<file path="config.mk">
export PLATFORM = asap7
export DESIGN_NAME = pipe_stage_reg
export DESIGN_NICKNAME = d
export VERILOG_FILES = /design/src/rtl/pipe_pkg.sv /design/src/rtl/pipe_stage_reg.sv
export SDC_FILE = /design/constraint.sdc
export NUM_CORES = 1
export LEC_CHECK = 0
export BUFFER_PORTS_ARGS = -buffer_cell BUFx4_ASAP7_75t_R
export CELL_PAD_IN_SITES_DETAIL_PLACEMENT = 1
export CELL_PAD_IN_SITES_GLOBAL_PLACEMENT = 2
export CORE_MARGIN = 1
export CORE_UTILIZATION = 32
export CORNER = TC
export DETAILED_ROUTE_END_ITERATION = 8
export MAX_ROUTING_LAYER = M5
export PLACE_DENSITY = 0.83
export SETUP_SLACK_MARGIN = 50.0
export SLEW_MARGIN = 20
export SYNTH_ARGS = -nofsm -noshare
export SYNTH_HDL_FRONTEND = slang
export SYNTH_SLANG_ARGS = --single-unit
</file>
<file path="constraint.sdc">
# times in ps, capacitances in fF
create_clock -name clk -period 380 [get_ports clk]
set_clock_uncertainty 10 [all_clocks]
set_input_delay 95 -clock clk [delete_from_list [all_inputs] [get_ports clk]]
set_output_delay 95 -clock clk [all_outputs]
set_load 2 [all_outputs]
</file>
<file path="src/rtl/pipe_pkg.sv">
// Shared pipeline-stage types: occupancy state encoding and bubble counter width.
// Latency: n/a (package only).
// Backpressure: n/a (package only).
package pipe_pkg;

   // Occupancy of a pipeline stage: nothing held, main register full, main and skid full.
   typedef enum logic [1:0] {
      EMPTY = 2'd0,
      ONE   = 2'd1,
      TWO   = 2'd2
   } pipe_state_e;

   localparam int BUBBLE_CNT_W = 16;

endpackage : pipe_pkg

</file>
<file path="src/rtl/pipe_stage_reg.sv">
// Single pipeline register stage with stall, flush and a saturating bubble counter.
// Latency: one cycle from input transfer to out_data when the stage was empty.
// Backpressure: default in_ready follows out_ready combinationally; with PIPE_SKID_EN
//    a skid entry absorbs one extra payload and in_ready depends on state only.
module pipe_stage_reg
   import pipe_pkg::*;
#(
   parameter int unsigned      WIDTH     = 32,
   parameter logic [WIDTH-1:0] NOP_VALUE = {WIDTH{1'b0}}
) (
   input  logic                    clk,
   input  logic                    rst,
   input  logic                    in_valid,
   output logic                    in_ready,
   input  logic [WIDTH-1:0]        in_data,
   output logic                    out_valid,
   input  logic                    out_ready,
   output logic [WIDTH-1:0]        out_data,
   input  logic                    stall,
   input  logic                    flush,
   output logic [BUBBLE_CNT_W-1:0] bubble_cnt
);

   localparam logic [BUBBLE_CNT_W-1:0] CNT_ONE = 'd1;
   localparam logic [BUBBLE_CNT_W-1:0] CNT_MAX = '1;

   pipe_state_e             state_q, state_d;
   logic [WIDTH-1:0]        main_q, main_d;
   logic [BUBBLE_CNT_W-1:0] bubble_q, bubble_d;
   logic                    in_xfer;
   logic                    out_xfer;

`ifdef PIPE_SKID_EN
   logic [WIDTH-1:0]        skid_q, skid_d;

   // Ready depends only on occupancy, so out_ready never reaches in_ready.
   assign in_ready = rst & ~stall & ~flush & (state_q != TWO);
`else
   // Without a skid entry a full stage can only accept when it is draining this cycle.
   assign in_ready = rst & ~stall & ~flush & ((state_q == EMPTY) | out_ready);
`endif

   // A stalled stage presents a bubble even when it holds a payload.
   assign out_valid  = (state_q != EMPTY) & ~stall;
   assign out_data   = out_valid ? main_q : NOP_VALUE;
   assign bubble_cnt = bubble_q;

   assign in_xfer  = in_valid & in_ready;
   assign out_xfer = out_valid & out_ready;

   // Next occupancy and payload movement; flush wins over everything else.
   always_comb begin
      state_d = state_q;
      main_d  = main_q;
`ifdef PIPE_SKID_EN
      skid_d  = skid_q;
`endif
      if (flush) begin
         state_d = EMPTY;
      end else begin
         case (state_q)
            EMPTY: begin
               if (in_xfer) begin
                  state_d = ONE;
                  main_d  = in_data;
               end
            end
            ONE: begin
               if (in_xfer && out_xfer) begin
                  main_d = in_data;
               end else if (out_xfer) begin
                  state_d = EMPTY;
`ifdef PIPE_SKID_EN
               end else if (in_xfer) begin
                  state_d = TWO;
                  skid_d  = in_data;
`endif
               end
            end
`ifdef PIPE_SKID_EN
            TWO: begin
               if (out_xfer) begin
                  state_d = ONE;
                  main_d  = skid_q;
               end
            end
`endif
            default: state_d = EMPTY;
         endcase
      end
   end

   // Count every cycle the output shows a bubble, holding at the maximum.
   always_comb begin
      bubble_d = bubble_q;
      if (!out_valid && (bubble_q != CNT_MAX)) begin
         bubble_d = bubble_q + CNT_ONE;
      end
   end

   // State, main payload and bubble counter registers.
   always_ff @(posedge clk or negedge rst) begin
      if (!rst) begin
         state_q  <= EMPTY;
         main_q   <= NOP_VALUE;
         bubble_q <= '0;
      end else begin
         state_q  <= state_d;
         main_q   <= main_d;
         bubble_q <= bubble_d;
      end
   end

`ifdef PIPE_SKID_EN
   // Skid payload register, only present when the extra entry is built.
   always_ff @(posedge clk or negedge rst) begin
      if (!rst) begin
         skid_q <= NOP_VALUE;
      end else begin
         skid_q <= skid_d;
      end
   end
`endif

endmodule : pipe_stage_reg

</file>
### Yosys cells after proc, flatten, opt, wreduce, memory -nomap -nowiden

Cells that the tools add are included.

* output and inout bits: 50
* logic and storage cells: 37
* register bits: 50
* bits of input ports: 38

* multiplexer cells: 9
* bitwise operators: 9
* equal/unequal tests: 7
* add/sub/neg operators: 1
* reductions and logical operators: 8

Operators by type and width (number)
* 32-bit 2-to-1 mux: 3
* 32-bit case mux with 2 select lines: 1
* 16-bit by 1-bit adder with 16-bit output (second input constant): 1
* 16-bit != test (second input constant): 1
* 3-bit != test (second input constant): 3
* 2-bit 2-to-1 mux: 4
* 1-bit bitwise AND: 6
* 2-bit != test (second input constant): 2
* 2-bit case mux with 2 select lines: 1
* 4-bit AND reduction: 1
* 2-bit nonzero test: 2
* 3-bit AND reduction: 1
* 2-bit by 1-bit equality test with 1-bit output (second input constant): 1
* 1-bit logical AND: 2
* 2-bit logical NOT: 1
* 1-bit NOT: 2
* 1-bit logical NOT: 1
* 1-bit bitwise OR: 1

### Longest topological paths before layout

Gate-level depths: netlist of the first run.

* word-level depth: 9
* gate-level depth with buffers: 7
* gate-level depth less buffers: 5

### Least setup slack after synthesis of the first run

OpenSTA, ideal clock, no wires.

* path kind: input port to output port
* from: input port stall
* to: output port out_data[10]
* setup slack: 78.5 ps
* arrival time: 196.5 ps
* data required time: 275.0 ps
* path buffers: 2
* stages on the path: 4
* path through: OR2x6 > BUFx12f > BUFx2 > NOR2x1

* word-level cells in the longest chain between the ends: 3

RTL lines
* from (decl): line pipe_stage_reg.sv:19 `input logic stall,`
* 1-bit NOT: line pipe_stage_reg.sv:44 `assign out_valid = (state_q != EMPTY) & ~stall;`
* 1-bit bitwise AND: line pipe_stage_reg.sv:44
* 32-bit 2-to-1 mux: line pipe_stage_reg.sv:45 `assign out_data = out_valid ? main_q : NOP_VALUE;`
* to (decl): line pipe_stage_reg.sv:18 `output logic [WIDTH-1:0] out_data,`

No other way between the ends.

### Final worst setup path of the first run

* from: register state_q[0]
* to: output port out_data[3]

* word-level cells in the longest chain between the ends: 3

RTL lines
* from (decl): line pipe_stage_reg.sv:27 `pipe_state_e state_q, state_d;`
* from (signal assigned): line pipe_stage_reg.sv:108 `state_q <= state_d;`
* 2-bit nonzero test: line pipe_stage_reg.sv:44
* 1-bit bitwise AND: line pipe_stage_reg.sv:44
* 32-bit 2-to-1 mux: line pipe_stage_reg.sv:45

No other way between the ends.

==> results.md, run 1 <==
* Pins over their slew limit at 0
* Synth area leader: DFFASRHQNx1
* Setup TNS at 0 ps
* Crit path time final at 344 ps
* GRT Overall Usage at 8.13%
* Most frequently used flop master after synthesis: DFFASRHQNx1
* Post-route setup slack at between 30 and 40 ps
* CTS Buffer Depth at 2
* WL/cell at approximately 1.8 um
* Max VDD drop at 3.86 mV
* Core ar. at 108 um^2
* CP arrival at 239 ps
* Crit. path cell count at 4
* #FFs+latches synth at 49
* Placer Congestion at 0.561
* Seq/Total Area, Yosys at between 50 and 60%
* Yosys cell types at 28
* Final Hold Vio Count at 0
* Max Cap Violations at 0
* CTS tree: built
* CP Buf/Inv Count at 2
* CP top delay family: flip-flops
* Avg Synthesized Cell Area at 0.152 um^2
* Synth warn at 1
* Crit path capture type: output port
* Antenna viol nets, final at 0
* Pwr/cell area at 10,700 nW/um^2
* Crit path max-delay cell type: DFFASRHQNx1
* Synth top area cells: DFFASRHQNx1, NOR2x1, AO21x1
* First-pass GRT wire length at 1300 um
* Worst R2R Path Depth at 4
* Drt first-iter violations at 54
* RR Startpoint: bubble_cnt[12]
* Fmax achieved at 2.91 GHz
* Top cells by instance count after synthesis: NOR2x1, DFFASRHQNx1, AO21x1
* WL final at about 800 um
* Die width at around 13 um
* Worst-path fanout max at 8
* Drt first pass iters at 3
* Vias in the first global route at 2,644
* Hold WC Path Type: input pin to asynchronous set/reset pin
* Total number of vias at 2,521
* Avg Vias per Cell at 5.60
* Final Cycle Share at between 90% and 100%
* Die Area at 159 um^2
* Cell Area, Synth at 35.9 um^2
* Post-CTS Hold Buffers at 0
* Latest clock arrival within the worst-skew pair at 57 ps
* Clk pin slew, worst setup/hold paths at 44 ps
* Cells after synthesis at about 240
* Number of endpoints failing setup at the final stage at 0
* CTS Sinks at 49
* Synth top area share at between 50% and 60%
* Worst setup SP type: flip-flop
* CTS H-tree lvls at 2
* Asr flop ratio synth at 100%
* Critical path type: flip-flop to output port
* Worst slew pin tran at 140 ps
* Max-slew headroom at the worst pin at 56.2%
* Nets at 411
* CTS buffer count at 5
* Outcome: finished clean
* Ports at 88
* Critical-path cell list: BUFx3 -> OR2x6 -> NOR2x1 -> BUFx4f
* GRT overflow at 0
* Antenna Cells at 0
* Largest net degree at the start of global routing at 48
* Max incr delay on CP at 73 ps
* Crit path from: state_q[0]
* HPWL Detailed at roughly 570 um
* Leak at 41.2 nW
* Critical path required time at 275 ps
* Initial Util at 33.3%
* DRC at 0
* Fraction of layout cells with a size suffix above 1 at between 30% and 40%
* Clk root buf: BUFx2
* # rows at 38
* Most common cell in the netlist: NOR2x1
* Unrepaired setup endpoints after global routing: yes
* IO buf count at slightly below 90
* Pre-CTS WS at 38.3 ps
* DIE HEIGHT at roughly 13 um
* Area grow syn2layout at 41.4%
kinds of logic (layout without fill, tap and decap cells):
| group | count (synthesis) | count (layout) | synth area share, % |
|---|---|---|---|
| AOI/OAI and AO/OA | 46 | 46 | 12.0 |
| xor gates and xnor gates | 11 | 11 | 5.11 |
| buffers and inverters | 34 | 122 | 6.69 |
| DFF | 49 | 49 | 51.7 |
| other | 1 | 49 | 0.122 |
| and+or+nand+nor | 95 | 97 | 24.3 |
registers in the layout, indices dropped and copies added, names as in the netlist:
register    cells
bubble_cnt     16
main_q         32
state_q         1
layer usage:
layer,wire (um),part of all wire [%],vias to the layer above,global-route usage (%)
M6,0,0,0,-
M4,71,8.9,45,3.06
M1,-,-,974,-
M5,36,4.5,0,2.06
M3,369,46,145,11.9
M2,324,41,1357,13.7
M7,0,0,-,-
final cells by class:
class	count	area, um^2
Fill cell	716	57.2
Sequential cell	49	18.6
Multi-Input combinational cell	154	16.0
Timing Repair Buffer	93	10.0
Tap cell	76	2.22
Tie cell	49	2.14
Inverter	21	0.962
Clock buffer	8	0.919
worst paths after layout:
path / slack (ps) / to
worst max-delay path: 36 / out_data[3]
worst min register to register: 57 / bubble_cnt[1]
min in group clk: 47 / main_q[18]
worst max register to register: 90 / bubble_cnt[4]
worst min-delay path: 16 / main_q[9]
max in group asynchronous: 251 / bubble_cnt[8]
metrics by stage:
step	area (um^2)	hold slack [ps]	power (mW)	utilization (%)	cells
2_1_floorplan	38.0	54.6	0.386	-	284
3_3_place_gp	48.0	59.2	0.453	44.4	437
3_5_place_dp	48.0	58.9	0.456	44.4	437
4_1_cts	49.8	14.4	0.544	46.1	450
5_1_grt	50.8	11.5	0.564	47.0	450
6_report	50.8	15.6	0.543	47.0	450
where the power goes:
group / internal, mW / switching [mW] / total, mW
logic: 0.118 / 0.0836 / 0.202
clock network: 0.0421 / 0.0476 / 0.0896
registers: 0.199 / 0.0525 / 0.252
total: 0.359 / 0.184 / 0.543
repair_timing:
| item | in CTS | in global routing |
|---|---|---|
| hold endpoints to repair | 0 | 0 |
| setup buffers | 3 | 0 |
| pin swaps | 2 | 2 |
| endpoints found under the setup margin | 33 | 34 |
| gates cloned | 2 | 0 |
| resized for setup | 18 | 25 |
cells in the final DEF, fill, tap and decap left out, types with 4 or more instances in the layout:
cell type	count
TIEHIx1	49
BUFx3	5
OR3x1	5
BUFx4f	4
OR4x1	10
BUFx4	71
AO21x1	38
NOR2x1	55
INVx1	20
OR2x2	4
XNOR2x1	5
DFFASRHQNx1	49
BUFx2	5
BUFx6f	13
XNOR2x2	6
NOR2x2	13
Power figures use the tool's default switching activity.
==> inputs of run 2 (changes only) <==
PLACE_DENSITY = default   (was 0.83)
PLACE_DENSITY_LB_ADDON = 0.1   (was default)
==> run 2 against run 1 <==
  * Critical path depth rose by 1
  * Final area rose by 0.57%
  * First-iteration DRC count fell by 7.4%
  * Clock-buffer cell count fell by 1
  * Global-route usage rose by 0.12 points
  * Via count rose by 0.95%
  * Highest routed layer unchanged
==> results.md, run 2 (same netlist as run 1, synthesis figures left out) <==
* Outcome: finished clean
* Largest net degree at the start of global routing at 66 (+38%)
* Int Pwr at 0.343 mW (-4.6%)
* Total number of vias at 2,545 (+0.95%)
* Initial Util at 33.3% (unchanged)
* Number of endpoints failing setup at the final stage at 0 (unchanged)
* Pre-CTS WS at 38.0 ps (-0.340 ps)
* IO buf count at 87 (unchanged)
* Fraction of layout cells with a size suffix above 1 at 35.6% (+0.61 points)
* Leak at 42.1 nW (+2.1%)
* CTS H-tree lvls at 2 (unchanged)
* Avg Vias per Cell at 5.63 (+0.51%)
* Drt first pass iters at 3 (unchanged)
* DRC at 0 (unchanged)
* Biggest register: main_q
* Worst R2R Path Depth at 6 (+2)
* Nets at 414 (+0.73%)
* # rows at 38 (unchanged)
* CTS tree: built
* Max Cap Violations at 0 (unchanged)
* Worst setup SP type: flip-flop
* Clock power frac at 13.5% (-3.0 points)
* CTS Buffer Depth at 2 (unchanged)
* Area grow syn2layout at 42.2%
* Part of the power in registers at 48.0% (+1.6 points)
* WHS at 48.2 ps (+32.5 ps)
* Pwr/cell area at 10,300 nW/um^2 (-4.0%)
* Max reg flops at 32 (unchanged)
* Crit path time final at 333 ps (-11.2 ps)
* Most frequent cells in the layout: BUFx4, NOR2x1, DFFASRHQNx1, TIEHIx1, AO21x1
* Vias in the first global route at 2,603 (-1.6%)
* Die Area at 159 um^2 (unchanged)
* Unrepaired setup endpoints after global routing: yes
* Max-slew headroom at the worst pin at 50.6% (-5.6 points)
* Hold depth at 2
* Drt first-iter violations at 50 (-7.4%)
* WL final at 820 um (+2.5%)
* Max VDD drop at 3.26 mV (-15%)
* Logic pwr share at 38.6% (+1.5 points)
* Final Hold Vio Count at 0 (unchanged)
* Ports at 88 (unchanged)
* Core ar. at 108 um^2 (unchanged)
* Net Sw Frac at 34.6% (+0.81 points)
* DIE HEIGHT at 12.6 um (unchanged)
* GRT Overall Usage at 8.26% (+0.12 points)
* Clk pin slew, worst setup/hold paths at 42 ps (-2 ps)
* Antenna Cells at 0 (unchanged)
* Die width at 12.6 um (unchanged)
* Final Cycle Share at 87.5% (-2.9 points)
* Latest clock arrival within the worst-skew pair at 56 ps (about the same)
* Fmax achieved at 3.01 GHz (+3.4%)
* Pins over their slew limit at 0 (unchanged)
* HPWL Detailed at 538 um (-5.2%)
* CTS buffer count at 5 (unchanged)
* CTS Sinks at 49 (unchanged)
* WL/cell at 1.81 um (+2.0%)
* Clk root buf: BUFx2
* CP arrival at 228 ps (-11 ps)
* Crit path capture type: output port
* Critical path type: flip-flop to output port
* Number of fillers in the final layout at 716 (unchanged)
* Post-route setup slack at 47.5 ps (+11.2 ps)
* Antenna viol nets, final at 0 (unchanged)
* First-pass GRT wire length at 1310 um (+1.0%)
* Switching pwr at 0.182 mW (-1.1%)
* Worst-path fanout max at 6 (-2)
* GRT overflow at 0 (unchanged)
* Placer Congestion at 0.526 (-6.2%)
* Setup TNS at 0 ps (unchanged)
* Worst slew pin tran at 158 ps (+18.1 ps)
* Hold WC Path Type: input pin to flip-flop
* Leading cell type in the layout, fill and taps excluded: BUFx4
* Final Power at 0.524 mW (-3.4%)
* Critical path required time at 275 ps (about the same)
## run 2: final cells by class
class	instances	area [um^2]	share of cell area, %
Tie cell	49	2.14	4.19
Timing Repair Buffer	94	10.3	20.1
Inverter	21	0.991	1.94
Clock buffer	7	0.612	1.20
Multi-Input combinational cell	156	16.3	31.9
Sequential cell	49	18.6	36.3
Tap cell	76	2.22	4.34
## run 2: worst paths after layout
kind	from	slack [ps]	endpoint
min reg2reg	bubble_cnt[1]	56	bubble_cnt[1]
min in group asynchronous	rst	70	bubble_cnt[14]
max	state_q[0]	47	in_ready
min	in_data[9]	48	main_q[9]
max reg2reg	state_q[0]	90	main_q[29]
max in group asynchronous	rst	247	main_q[22]
## run 2: stage by stage
stage	instance area (um^2)	std cells	utilization [%]
global placement	47.9	436	44.4
floorplan	38.0	284	-
global route	51.1	452	47.3
CTS	50.2	452	46.5
detailed placement	47.9	436	44.4
finish	51.1	452	47.3
## run 2: metal layers
layer | global-route usage [%] | vias up | routed length (um)
M1 | - | 985 | -
M2 | 14.8 | 1380 | 352
M3 | 11.8 | 125 | 374
M4 | 2.49 | 55 | 54
M5 | 2.16 | 0 | 38
M6 | - | 0 | 0
M7 | - | - | 0
## run 2: power by group through the flow
stage          Clock [mW]  Combinational, mW  Sequential, mW
2_1_floorplan           0              0.139           0.247
3_3_place_gp            0              0.199           0.254
3_5_place_dp            0              0.201           0.254
4_1_cts            0.0731              0.204           0.250
5_1_grt            0.0769              0.213           0.256
6_report           0.0706              0.202           0.252
## run 2: critical path: stages (launching register included)
cell and delay (ps):
DFFASRHQNx1 68, BUFx6f 26, BUFx6f 18, OR2x2 23, AND3x1 17, BUFx4f 19
## run 2: what timing repair did
| item | 4_1_cts | 5_1_grt |
|---|---|---|
| hold buffers | 0 | 0 |
| setup endpoints to repair | 33 | 34 |
| gates cloned | 4 | 0 |
| resized for setup | 28 | 23 |
| setup buffers | 5 | 0 |
| hold endpoints to repair | 0 | 0 |
| pin swaps | 5 | 4 |
